==> config.mk <==
export PLATFORM = asap7
export DESIGN_NAME = multicycle_controller
export DESIGN_NICKNAME = d
export VERILOG_FILES = /design/src/rtl/mc_pkg.sv /design/src/rtl/multicycle_controller_alu_control.sv /design/src/rtl/multicycle_controller.sv
export SDC_FILE = /design/constraint.sdc
export NUM_CORES = 1
export LEC_CHECK = 0
export BUFFER_PORTS_ARGS = -buffer_cell BUFx4_ASAP7_75t_R
export CORE_MARGIN = 2
export CORE_UTILIZATION = 55
export CORNER = BC
export CTS_BUF_LIST = BUFx8_ASAP7_75t_R
export DETAILED_ROUTE_END_ITERATION = 6
export PLACE_DENSITY_LB_ADDON = 0.12
export RECOVER_POWER = 100
export SYNTH_ARGS = -nofsm -noshare
export SYNTH_HDL_FRONTEND = slang
export SYNTH_SLANG_ARGS = --single-unit
==> constraint.sdc <==
# times in ps, capacitances in fF
create_clock -name clk -period 370 [get_ports clk]
set_input_delay 0 -clock clk [delete_from_list [all_inputs] [get_ports clk]]
set_output_delay 0 -clock clk [all_outputs]
set_load 1 [all_outputs]
==> src/rtl/mc_pkg.sv <==
// Shared encodings for the multi-cycle MIPS controller: FSM states, opcode/func
// constants, ALU operation codes, mux selector codes and ALUOp classes.
package mc_pkg;

    typedef enum logic [4:0] {
        S_START,
        S_FETCH,
        S_DECODE,
        S_MEMADR,
        S_MEMRD,
        S_MEMWB,
        S_MEMWR,
        S_RT_EX,
        S_RT_WB,
        S_IMM_EX,
        S_IMM_WB,
        S_BEQ,
        S_BNE,
        S_J,
        S_JAL,
        S_JR,
        S_HALT
    } state_t;

    localparam logic [5:0] OPC_RTYPE = 6'b000000;
    localparam logic [5:0] OPC_LW    = 6'b100011;
    localparam logic [5:0] OPC_SW    = 6'b101011;
    localparam logic [5:0] OPC_BEQ   = 6'b000100;
    localparam logic [5:0] OPC_BNE   = 6'b000101;
    localparam logic [5:0] OPC_J     = 6'b000010;
    localparam logic [5:0] OPC_JAL   = 6'b000011;
    localparam logic [5:0] OPC_ADDI  = 6'b001000;
    localparam logic [5:0] OPC_SLTI  = 6'b001010;

    localparam logic [5:0] FUNC_JR  = 6'b001000;
    localparam logic [5:0] FUNC_ADD = 6'b100000;
    localparam logic [5:0] FUNC_SUB = 6'b100010;
    localparam logic [5:0] FUNC_AND = 6'b100100;
    localparam logic [5:0] FUNC_OR  = 6'b100101;
    localparam logic [5:0] FUNC_SLT = 6'b101010;

    localparam logic [2:0] ALU_AND = 3'b000;
    localparam logic [2:0] ALU_OR  = 3'b001;
    localparam logic [2:0] ALU_ADD = 3'b010;
    localparam logic [2:0] ALU_SUB = 3'b110;
    localparam logic [2:0] ALU_SLT = 3'b111;

    localparam logic [1:0] SRCB_REG    = 2'd0;
    localparam logic [1:0] SRCB_FOUR   = 2'd1;
    localparam logic [1:0] SRCB_IMM    = 2'd2;
    localparam logic [1:0] SRCB_IMM_SH = 2'd3;

    localparam logic [1:0] PCSRC_ALU    = 2'd0;
    localparam logic [1:0] PCSRC_JUMP   = 2'd1;
    localparam logic [1:0] PCSRC_ALUOUT = 2'd2;
    localparam logic [1:0] PCSRC_A      = 2'd3;

    localparam logic [1:0] ALUOP_ADD  = 2'd0;
    localparam logic [1:0] ALUOP_SUB  = 2'd1;
    localparam logic [1:0] ALUOP_FUNC = 2'd2;
    localparam logic [1:0] ALUOP_SLT  = 2'd3;

    function automatic logic opc_legal(input logic [5:0] opc);
        case (opc)
            OPC_RTYPE, OPC_LW, OPC_SW, OPC_BEQ, OPC_BNE,
            OPC_J, OPC_JAL, OPC_ADDI, OPC_SLTI: opc_legal = 1'b1;
            default:                            opc_legal = 1'b0;
        endcase
    endfunction

endpackage

==> src/rtl/multicycle_controller_alu_control.sv <==
// ALU decoder: turns the controller's ALUOp class plus the R-type func field
// into the 3-bit ALUOperation code.
module alu_control
    import mc_pkg::*;
(
    input  logic [1:0] alu_op,
    input  logic [5:0] func,
    output logic [2:0] alu_operation
);

    always_comb begin
        alu_operation = ALU_ADD;
        case (alu_op)
            ALUOP_ADD: alu_operation = ALU_ADD;
            ALUOP_SUB: alu_operation = ALU_SUB;
            ALUOP_SLT: alu_operation = ALU_SLT;
            default: begin
                case (func)
                    FUNC_ADD: alu_operation = ALU_ADD;
                    FUNC_SUB: alu_operation = ALU_SUB;
                    FUNC_AND: alu_operation = ALU_AND;
                    FUNC_OR:  alu_operation = ALU_OR;
                    FUNC_SLT: alu_operation = ALU_SLT;
                    default:  alu_operation = ALU_ADD;
                endcase
            end
        endcase
    end

endmodule

==> src/rtl/multicycle_controller.sv <==
// Moore control FSM for the multi-cycle MIPS datapath. Build option
// ILLEGAL_TRAP_EN: illegal opcodes halt with a sticky flag instead of acting as NOPs.
module multicycle_controller
    import mc_pkg::*;
(
    input  logic       clk,
    input  logic       rst,
    input  logic [5:0] opc,
    input  logic [5:0] func,
    input  logic       zero,
    output logic       PCLoad,
    output logic       IorD,
    output logic       MemRead,
    output logic       MemWrite,
    output logic       IRWrite,
    output logic       RegDst,
    output logic       JalSig1,
    output logic       MemToReg,
    output logic       JalSig2,
    output logic       RegWrite,
    output logic       ALUSrcA,
    output logic [1:0] ALUSrcB,
    output logic [2:0] ALUOperation,
    output logic [1:0] PCSrc,
    output logic       instr_done,
    output logic       illegal
);

    state_t     state;
    state_t     next_state;
    logic [1:0] alu_op;
    logic       alu_used;
    logic [2:0] alu_decoded;

    always_ff @(posedge clk or negedge rst) begin
        if (!rst) state <= S_START;
        else      state <= next_state;
    end

    always_comb begin
        next_state = S_FETCH;
        case (state)
            S_START:  next_state = S_FETCH;
            S_FETCH:  next_state = S_DECODE;
            S_DECODE: begin
                case (opc)
                    OPC_RTYPE:         next_state = (func == FUNC_JR) ? S_JR : S_RT_EX;
                    OPC_LW, OPC_SW:    next_state = S_MEMADR;
                    OPC_BEQ:           next_state = S_BEQ;
                    OPC_BNE:           next_state = S_BNE;
                    OPC_J:             next_state = S_J;
                    OPC_JAL:           next_state = S_JAL;
                    OPC_ADDI, OPC_SLTI: next_state = S_IMM_EX;
`ifdef ILLEGAL_TRAP_EN
                    default:           next_state = S_HALT;
`else
                    default:           next_state = S_FETCH;
`endif
                endcase
            end
            S_MEMADR: next_state = (opc == OPC_LW) ? S_MEMRD : S_MEMWR;
            S_MEMRD:  next_state = S_MEMWB;
            S_RT_EX:  next_state = S_RT_WB;
            S_IMM_EX: next_state = S_IMM_WB;
            S_HALT:   next_state = S_HALT;
            default:  next_state = S_FETCH;
        endcase
    end

    // Moore decode; zero only reaches PCLoad in the two branch states.
    always_comb begin
        PCLoad     = 1'b0;
        IorD       = 1'b0;
        MemRead    = 1'b0;
        MemWrite   = 1'b0;
        IRWrite    = 1'b0;
        RegDst     = 1'b0;
        JalSig1    = 1'b0;
        MemToReg   = 1'b0;
        JalSig2    = 1'b0;
        RegWrite   = 1'b0;
        ALUSrcA    = 1'b0;
        ALUSrcB    = SRCB_REG;
        PCSrc      = PCSRC_ALU;
        instr_done = 1'b0;
        alu_op     = ALUOP_ADD;
        alu_used   = 1'b0;
        case (state)
            S_FETCH: begin
                MemRead  = 1'b1;
                IRWrite  = 1'b1;
                ALUSrcB  = SRCB_FOUR;
                alu_used = 1'b1;
                PCLoad   = 1'b1;
            end
            S_DECODE: begin
                ALUSrcB  = SRCB_IMM_SH;
                alu_used = 1'b1;
`ifndef ILLEGAL_TRAP_EN
                instr_done = !opc_legal(opc);
`endif
            end
            S_MEMADR: begin
                ALUSrcA  = 1'b1;
                ALUSrcB  = SRCB_IMM;
                alu_used = 1'b1;
            end
            S_MEMRD: begin
                MemRead = 1'b1;
                IorD    = 1'b1;
            end
            S_MEMWB: begin
                RegWrite   = 1'b1;
                MemToReg   = 1'b1;
                instr_done = 1'b1;
            end
            S_MEMWR: begin
                MemWrite   = 1'b1;
                IorD       = 1'b1;
                instr_done = 1'b1;
            end
            S_RT_EX: begin
                ALUSrcA  = 1'b1;
                alu_op   = ALUOP_FUNC;
                alu_used = 1'b1;
            end
            S_RT_WB: begin
                RegWrite   = 1'b1;
                RegDst     = 1'b1;
                instr_done = 1'b1;
            end
            S_IMM_EX: begin
                ALUSrcA  = 1'b1;
                ALUSrcB  = SRCB_IMM;
                alu_op   = (opc == OPC_SLTI) ? ALUOP_SLT : ALUOP_ADD;
                alu_used = 1'b1;
            end
            S_IMM_WB: begin
                RegWrite   = 1'b1;
                instr_done = 1'b1;
            end
            S_BEQ, S_BNE: begin
                ALUSrcA    = 1'b1;
                alu_op     = ALUOP_SUB;
                alu_used   = 1'b1;
                PCSrc      = PCSRC_ALUOUT;
                PCLoad     = (state == S_BEQ) ? zero : !zero;
                instr_done = 1'b1;
            end
            S_J: begin
                PCSrc      = PCSRC_JUMP;
                PCLoad     = 1'b1;
                instr_done = 1'b1;
            end
            S_JAL: begin
                // $31 captures the already-incremented PC on the PC-update edge.
                PCSrc      = PCSRC_JUMP;
                PCLoad     = 1'b1;
                RegWrite   = 1'b1;
                JalSig1    = 1'b1;
                JalSig2    = 1'b1;
                instr_done = 1'b1;
            end
            S_JR: begin
                PCSrc      = PCSRC_A;
                PCLoad     = 1'b1;
                instr_done = 1'b1;
            end
            default: ;
        endcase
    end

    alu_control u_alu_control (
        .alu_op        (alu_op),
        .func          (func),
        .alu_operation (alu_decoded)
    );

    assign ALUOperation = alu_used ? alu_decoded : ALU_AND;

`ifdef ILLEGAL_TRAP_EN
    logic illegal_q;

    always_ff @(posedge clk or negedge rst) begin
        if (!rst)                                          illegal_q <= 1'b0;
        else if (state == S_DECODE && !opc_legal(opc))     illegal_q <= 1'b1;
    end

    assign illegal = illegal_q;
`else
    assign illegal = 1'b0;
`endif

endmodule

Yosys cells after proc, flatten, opt, wreduce, memory -nomap -nowiden
Index checks and enable logic that the tools add are counted.
- reductions and logical operators: 17
- muxes and demuxes: 26
- equality and inequality tests: 31
- operator list (cell ; number):
    equality test 5 x 4 -> 1 bit, second input constant ; 8
    equality test 6 bit, second input constant ; 6
    one-hot mux 5 bit (7 select lines) ; 1
    one-hot mux 4 bit (7 select lines) ; 1
    equality test 5 x 3 -> 1 bit, second input constant ; 4
    equality test 6 x 4 -> 1 bit, second input constant ; 3
    one-hot mux 2 bit (3 select lines) ; 3
    OR reduction 9 bit ; 2
    OR reduction 2 bit ; 7
    two-way mux 1 bit ; 13
    equality test 6 x 2 -> 1 bit, second input constant ; 2
    equality test 6 x 3 -> 1 bit, second input constant ; 2
    one-hot mux 3 bit (4 select lines) ; 1
    equality test 5 x 2 -> 1 bit, second input constant ; 2
    one-hot mux 3 bit (3 select lines) ; 1
    OR reduction 4 bit ; 2
    OR reduction 7 bit ; 1
    logical NOT 6 bit ; 1
    equality test 5 x 1 -> 1 bit, second input constant ; 1
    equality test 5 bit, second input constant ; 1
    OR reduction 5 bit ; 1
    two-way mux 2 bit ; 2
    two-way mux 4 bit ; 1
    one-hot mux 1 bit (2 select lines) ; 2
    5 further kinds ; 6
- input port bits: 15
- register bits after elaboration: 5
- logic and storage cells: 75

Logic depth before layout (Yosys ltp)
Gate-level depths: netlist of run 1.
- word-level depth: 6
- depth in mapped cells: 5
- depth with buffers taken out: 5

Cells and area by module
From an unflattened synthesis of run 1, not the netlist that was laid out.
- cells, all modules: 128
- area total of the unflattened synthesis: 13.341 um2
- modules (own cells, without submodules) (module ; area each (um2) ; seq. area each (um2) ; cells an instance ; instances):
    multicycle_controller ; 12.378 ; 1.895 ; 117 ; 1
    alu_control ; 0.962 ; 0.000 ; 11 ; 1

Least setup slack after synthesis of run 1
OpenSTA, ideal clock, no wires.
- path kind: register -> output
- from: reg state[2]
- to: out ALUOperation[0]
- stages on the path, launching flop included: 6
- arrival: 162.0 ps
- slack: 208.0 ps
- buffers on the path: 0
- cell sequence: DFFASRHQNx1 INVx4 AND3x4 AND4x1 AND3x1 AO221x2
- cells in the longest elaborated chain, start to end: 6
- elaborated cells between the ends (all ways): 16
- classes of those cells: 9 x eq/ne; 4 x mux; 3 x reduce/logical
- RTL lines (item ; line ; source):
    start, declared ; multicycle_controller.sv:29 ; state_t state;
    start signal, assigned ; multicycle_controller.sv:37 ; else state <= next_state;
    equality test 5 x 4 -> 1 bit ; multicycle_controller.sv:88 ; case (state)
    OR reduction 2 bit ; n/a ;
    one-hot mux 2 bit (3 select lines) ; multicycle_controller.sv:88 ;
    equality test 2 bit (tied with other cells) ; multicycle_controller_alu_control.sv:13 ; case (alu_op)
    one-hot mux 3 bit (3 select lines) ; multicycle_controller_alu_control.sv:13 ;
    two-way mux 3 bit * ; multicycle_controller.sv:179 ; assign ALUOperation = alu_used ? alu_decoded : ALU_AND;
    end, declared ; multicycle_controller.sv:23 ; output logic [2:0] ALUOperation,
Mark *: on every way between the ends. The rest lies on a longest branch, timed or not.

Worst setup path after layout of run 1
Same ends and word-level chain as after synthesis.

==> flow_summary.toml, run 1 <==
[yosys]
synth-simple-area-share_pct = 41.95
synth_top_area_cell = "DFFASRHQNx1"
synthTopCellsByCount = "12 x AND3x1, 12 x AO21x1, 11 x INVx1"
synth_ff_type = "DFFASRHQNx1"
ys_top_cells_by_area = "DFFASRHQNx1 16%, AND3x1 9.0%, AO21x1 9.0%"
netlist_instances = 110
async_flop_share_pct = 100.0
synth_comb_area_leader = "simple AND/OR/NAND/NOR gates"
synth_seq_cells = 5
syn-cell-area_um2 = 11.68
synth_top_area_share_pct = 16.23
avgSynthCellArea_um2 = 0.1062
yosys_warnings = 1
synth_compound_area_share_pct = 27.84
synthAdderAreaFrac_pct = 0
ys_seq_area_share_pct = 16.23
yosysUniqueCellTypes = 30
synth-xor-area-share_pct = 1.498

[finish]
max_flop_register = "state"
layout-drive-gt1-share_pct = 41.50
instances_no_fill = 179
largest_reg_flops = 5
nNetsFinal = 163
largestRegisters = "state x5"
multi_input_comb_area_um2 = 8.092
syn_to_final_growth_pct = 37.20
nFillCells = 108
diodes = 0
fin_area_um2 = 16.02
ff_latch_area_um2 = 1.895

[grt]
grt_pass1_wl_um = 501
grt_max_degree = 24
grt_remaining_overflow = 0
grt.total_usage_pct = 4.950
grt_pass1_vias = 1099

[timing]
slew_headroom_pct = 67.27
fmax_ghz = 3.785
skew_ps = 0.7874
max_slew.worst_pin.slew_ps = 104.7
post-route-period-util_pct = 71.41
slew_viol_final = 0
setup_tns_ps = 0
rsz0062_at_grt = "false"
hold_violations = 0
fin_crit_ps = 264.2
setup_viol = 0

[pwr]
power_switching_share_pct = 37.73
power_switching_mw = 0.1233
p_seq_share_pct = 17.7
power.internal_mw = 0.2035
p_comb_share_pct = 67.9
power_density_nw_per_um2 = 20400
p_clk_share_pct = 14.4
vdd_drop_max_mv = 8.537
p_leak_nw = 10.01

[setup_path]
critical-path-top-delay-family = "simple AND/OR/NAND/NOR gates"
crit_buf_inv = 2
start_kind = "register"
endpoint_kind = "output pin"
criticalPathCategory = "register to output pin"
cpMaxStageDelayCell = "DFFASRHQNx1"
max_stage_delay_ps = 72
cp.required_ps = 370
crit_path_frequent_cell = "AND3x1"
cp.arrival_ps = 264
cp_max_fo = 14
path_cells = "INVx1, AND3x1, AND4x1, AND3x1, AO221x2, BUFx4"

[clocking]
hold_buffers = 4
clockRootBuffer = "BUFx8"
cts_resized = 0
insertion_delay_ps = 31
path_clk_slew_ps = 7
cts_tree = "built"
max-clock-path-buffers = 2
htree_levels = 1
tritoncts.num_buffers = 3
cts.sinks = 5
postCtsSetupRepairBufs = 0

[floorplanning]
die-area_um2 = 74.10
die_x_um = 8.608
dieHeight_um = 8.608
boundaryPins = 35
design.core.area_um2 = 19.60
start_util_pct = 59.60
row_count = 16

[detailed_routing]
drt_iter0_markers = 78
viasPerCell = 6.682
dr_total_vias = 1196
ant_nets = 0
drc_errors = 0
wl_per_cell_um = 1.771
dr.pass1.iters = 2
drt-total-wl_um = 317

[placement]
dp.cells = 171
port_buffers = 33
dpl.hpwl_um = 250.2
place.gp.congestion = 0.5339
placed_area_um2 = 15.50

[run]
drv_cap = 0

[hold_path]
hold_path_class = "primary input to async pin"

[status]
outcome = "complete, no violations"
per-stage QoR:
step           hold slack (ps)  total power [mW]  setup WS [ps]  utilization [%]
2_1_floorplan           -16.90            0.2179          208.0                -
3_3_place_gp           -0.5384            0.2910          163.2            79.09
3_5_place_dp           -0.2782            0.2933          159.4            79.09
4_1_cts                  2.543            0.3415          126.5            83.48
5_1_grt                  2.798            0.3397          100.5            81.77
6_report                 2.909            0.3269          105.8            81.77
cell usage in the layout (no fill, tap or decap):
| cell type | netlist | layout |
|---|---|---|
| TIEHIx1 | 1 | 5 |
| OA21x2 | 6 | 6 |
| AND4x2 | 1 | 1 |
| AND4x1 | 7 | 7 |
| INVx1 | 11 | 15 |
| AO32x1 | 4 | 4 |
| AND3x1 | 12 | 13 |
| BUFx4 | 0 | 33 |
| OA211x2 | 5 | 5 |
| BUFx8 | 0 | 3 |
| OR2x2 | 1 | 1 |
| NOR2x1 | 6 | 6 |
| AO221x1 | 1 | 1 |
| AO221x2 | 1 | 1 |
| BUFx2 | 7 | 4 |
| DFFASRHQNx1 | 5 | 5 |
| OR3x1 | 6 | 6 |
| NAND3x1 | 1 | 1 |
| XOR2x1 | 1 | 1 |
| AND2x2 | 5 | 6 |
| AOI21x1 | 2 | 2 |
| OR2x4 | 0 | 1 |
| AO21x1 | 12 | 12 |
| TIELOx1 | 1 | 1 |
| NAND2x1 | 1 | 1 |
| AND5x1 | 4 | 4 |
| OR4x1 | 2 | 2 |
layout make-up:
type	instances	area share (%)
Inverter	14	3.822
Tap cell	32	5.823
Timing Repair Buffer	37	22.84
Clock buffer	3	3.276
Clock inverter	1	0.2730
Sequential cell	5	11.83
Multi-Input combinational cell	81	50.50
Tie cell	6	1.638
path summary, 6_finish.rpt:
check                          from              end  slack, ps  depth (start not counted)
setup / recovery           state[2]  ALUOperation[0]        106                          6
hold / removal                  rst         state[4]          3                          4
setup reg to reg           state[0]         state[3]        176                          4
hold reg to reg            state[2]         state[0]         66                          1
max in group asynchronous       rst         state[1]        357                          4
min in group clk             opc[3]         state[1]         11                          4
worst register-to-register path: cells and delay by family (launching register included):
family	cells	stage delay, ps
compound gates	2	34
buf+inv	1	43
flops	1	73
simple gates	1	30
metal layers:
| metal | vias to the layer above | GRT usage [%] | wire (µm) |
|---|---|---|---|
| M1 | 471 | - | - |
| M5 | 0 | 1.586 | 14 |
| M6 | 0 | 0 | 0 |
| M4 | 19 | 1.891 | 28 |
| M7 | - | 0 | 0 |
| M2 | 615 | 9.632 | 111 |
| M3 | 91 | 10.69 | 162 |
power groups by stage:
stage / clock [mW] / sequential (mW) / combinational (mW)
4_1_cts: 0.0474 / 0.0607 / 0.233
3_3_place_gp: 0 / 0.0605 / 0.230
6_report: 0.0471 / 0.0579 / 0.222
3_5_place_dp: 0 / 0.0610 / 0.232
2_1_floorplan: 0 / 0.0414 / 0.177
5_1_grt: 0.0493 / 0.0588 / 0.232
cell families after synthesis:
family | after synthesis
xor gates and xnor gates | 1
AOI/OAI and AO/OA | 31
and+or+nand+nor | 49
other | 2
DFF | 5
buffers and inverters | 22
Note: power is estimated with default switching activity, not from simulation.
==> run 2: changes to the inputs <==
Settings changed: ABC_AREA set to 1, CORE_UTILIZATION 55 to 48.
Clock period 370 ps to 230 ps, I/O delays scaled along.
==> run 2 against run 1 <==
Non-clock buffer count decreased by 1. First-iteration DRC count decreased by 81%. Sequential cell count unchanged. Utilization decreased by 11 points.
==> flow_summary.toml, run 2 <==
[yosys]
synth_ff_type = "DFFASRHQNx1"
yosys_warnings = 1
yosysUniqueCellTypes = 28
synth_top_area_share_pct = 14.72
synthTopCellsByCount = "24 x NAND2x1, 19 x INVx1, 18 x NOR2x1"
ys_top_cells_by_area = "NAND2x1 15%, DFFASRHQNx1 13%, NOR2x1 11%"
synth_seq_cells = 5
syn-cell-area_um2 = 14.26
avgSynthCellArea_um2 = 0.1080
synth_top_area_cell = "NAND2x1"
yosysMostFrequentCell = "NAND2x1"
async_flop_share_pct = 100.0
ys_seq_area_share_pct = 13.29
netlist_instances = 132

[pwr]
vdd_drop_max_mv = 13.52
p_leak_nw = 12.25
power_density_nw_per_um2 = 28310

[grt]
m2_usage_pct = 8.630
grt_pass1_wl_um = 490
busiest_layer = "M2"
grt_max_degree = 7
grt_pass1_vias = 1134
use_m4_pct = 1.094
m3_usage_pct = 7.822
grt_remaining_overflow = 0
grt.total_usage_pct = 4.037

[setup_path]
start_kind = "register"
crit_path_start = "state[0]"
endpoint_kind = "output pin"
ff2ff_setup_slack_ps = 43
cp_max_fo = 5
timing.rr.end = "state[0]"
cp.required_ps = 230
cp.arrival_ps = 217
critPathCapture = "ALUOperation[0]"
reg2reg_from = "state[0]"
reg2reg_depth = 8
criticalPathCategory = "register to output pin"

[floorplanning]
die-area_um2 = 89.30
dieHeight_um = 9.450
design.core.area_um2 = 27.43
die_x_um = 9.450
start_util_pct = 51.99
row_count = 19
boundaryPins = 35

[finish]
max_flop_register = "state"
final_core_util_pct = 70.33
syn_to_final_growth_pct = 35.28
nFillCells = 180
layout_commonest_cell = "BUFx4"
diodes = 0
layout-drive-gt1-share_pct = 37.93
multi_input_comb_area_um2 = 10.63
largest_reg_flops = 5
nNetsFinal = 190
largestRegisters = "state x5"
ff_latch_area_um2 = 1.895
fin_area_um2 = 19.29
final_cell_mix = "33 x BUFx4, 25 x NAND2x1, 22 x INVx1"

[timing]
fin_hold_ws_ps = 3.824
slew_headroom_pct = 82.64
post-route-period-util_pct = 94.42
hold_violations = 0
fmax_ghz = 4.605
fin_crit_ps = 217.2
rsz0062_at_grt = "false"
slew_viol_final = 0
setup_viol = 0
max_slew.worst_pin.slew_ps = 55.56
setup_tns_ps = 0
skew_ps = 0.4129

[detailed_routing]
drt_iter0_markers = 15
drc_errors = 0
viasPerCell = 5.302
drt-total-wl_um = 291
ant_nets = 0
dr_total_vias = 1124
wl_per_cell_um = 1.373
dr.pass1.iters = 2

[clocking]
clockRootBuffer = "BUFx8"
htree_levels = 1
path_clk_slew_ps = 7
insertion_delay_ps = 31
cts_tree = "built"
cts.sinks = 5
tritoncts.num_buffers = 3
max-clock-path-buffers = 2
postCtsSetupRepairBufs = 0

[run]
drv_cap = 0

[hold_path]
hold_path_class = "primary input to async pin"

[placement]
dpl.hpwl_um = 274.6
place.gp.congestion = 0.4807
port_buffers = 33
placed_area_um2 = 18.76

[status]
outcome = "complete, no violations"
[run 2: cell count changes after synthesis, moves of 5 or more]
cell / previous run / this run
INVx1: 11 / 19
OA21x2: 6 / 1
NOR2x2: 0 / 5
OA211x2: 5 / 0
BUFx2: 7 / 2
AND4x1: 7 / 0
OAI21x1: 0 / 6
OR3x1: 6 / 1
AO21x1: 12 / 2
NAND2x1: 1 / 24
AND3x1: 12 / 4
NAND3x1: 1 / 8
NOR2x1: 6 / 18
[run 2: report_power, final]
part | total [mW] | internal (mW) | switching (mW)
Sequential | 0.0726 | 0.0463 | 0.0263
Clock | 0.0749 | 0.0596 | 0.0153
Combinational | 0.399 | 0.199 | 0.199
Total | 0.546 | 0.305 | 0.241
[run 2: layout make-up]
class,count,share of cell area [%]
clock inverter,1,0.2268
tie,6,1.361
inverter,26,6.425
tap,38,5.745
multi-input combinational,97,55.10
timing repair buffer,36,18.59
sequential,5,9.826
clock buffer,3,2.721
[run 2: kinds of logic (layout without fill, tap and decap cells)]
group,Yosys count,count (layout),synth area share (%)
AND/OR/NAND/NOR,81,81,62.99
XOR/XNOR,1,1,1.125
flip-flops,5,5,13.29
buffers and inverters,28,66,9.918
AO/OA/AOI/OAI,15,15,12.07
other,2,6,0.6135
[run 2: per-stage QoR]
| step | setup WS, ps | instances | total power [mW] |
|---|---|---|---|
| 2_1_floorplan | 64.74 | 136 | 0.3536 |
| 3_3_place_gp | 52.02 | 205 | 0.4882 |
| 3_5_place_dp | 49.34 | 205 | 0.4912 |
| 4_1_cts | 16.34 | 212 | 0.5683 |
| 5_1_grt | 7.355 | 212 | 0.5717 |
| 6_report | 12.82 | 212 | 0.5461 |
[run 2: critical path: stages (launching register included)]
cell and delay, ps:
DFFASRHQNx1 61, INVx3 9, NAND2x1 13, NOR2x1 24
NAND2x1 18, INVx1 13, NAND3x1 17, NAND3x1 9
BUFx4 19
[run 2: worst min-delay path by stage]
stage | startpoint | slack [ps] | to | depth (start not counted)
2_1_floorplan | rst | -17 | state[0] | 0
3_3_place_gp | rst | -0.4 | state[0] | 1
3_5_place_dp | rst | 0.03 | state[0] | 1
4_1_cts | rst | 4 | state[0] | 4
5_1_grt | rst | 4 | state[1] | 4
6_report | rst | 4 | state[0] | 4
[run 2: repair_timing]
item	in CTS	in global routing
gates resized for setup	0	0
endpoints found under the hold margin	5	0
hold buffers	3	0
[run 2: per-layer routing]
layer  routed length [µm]  share of wire [%]  vias to the layer above
M1                      -                  -                      477
M2                    111                 38                      559
M3                    129                 44                       59
M4                     23                7.9                       29
M5                     27                9.3                        0
M6                      0                  0                        0
M7                      0                  0                        -
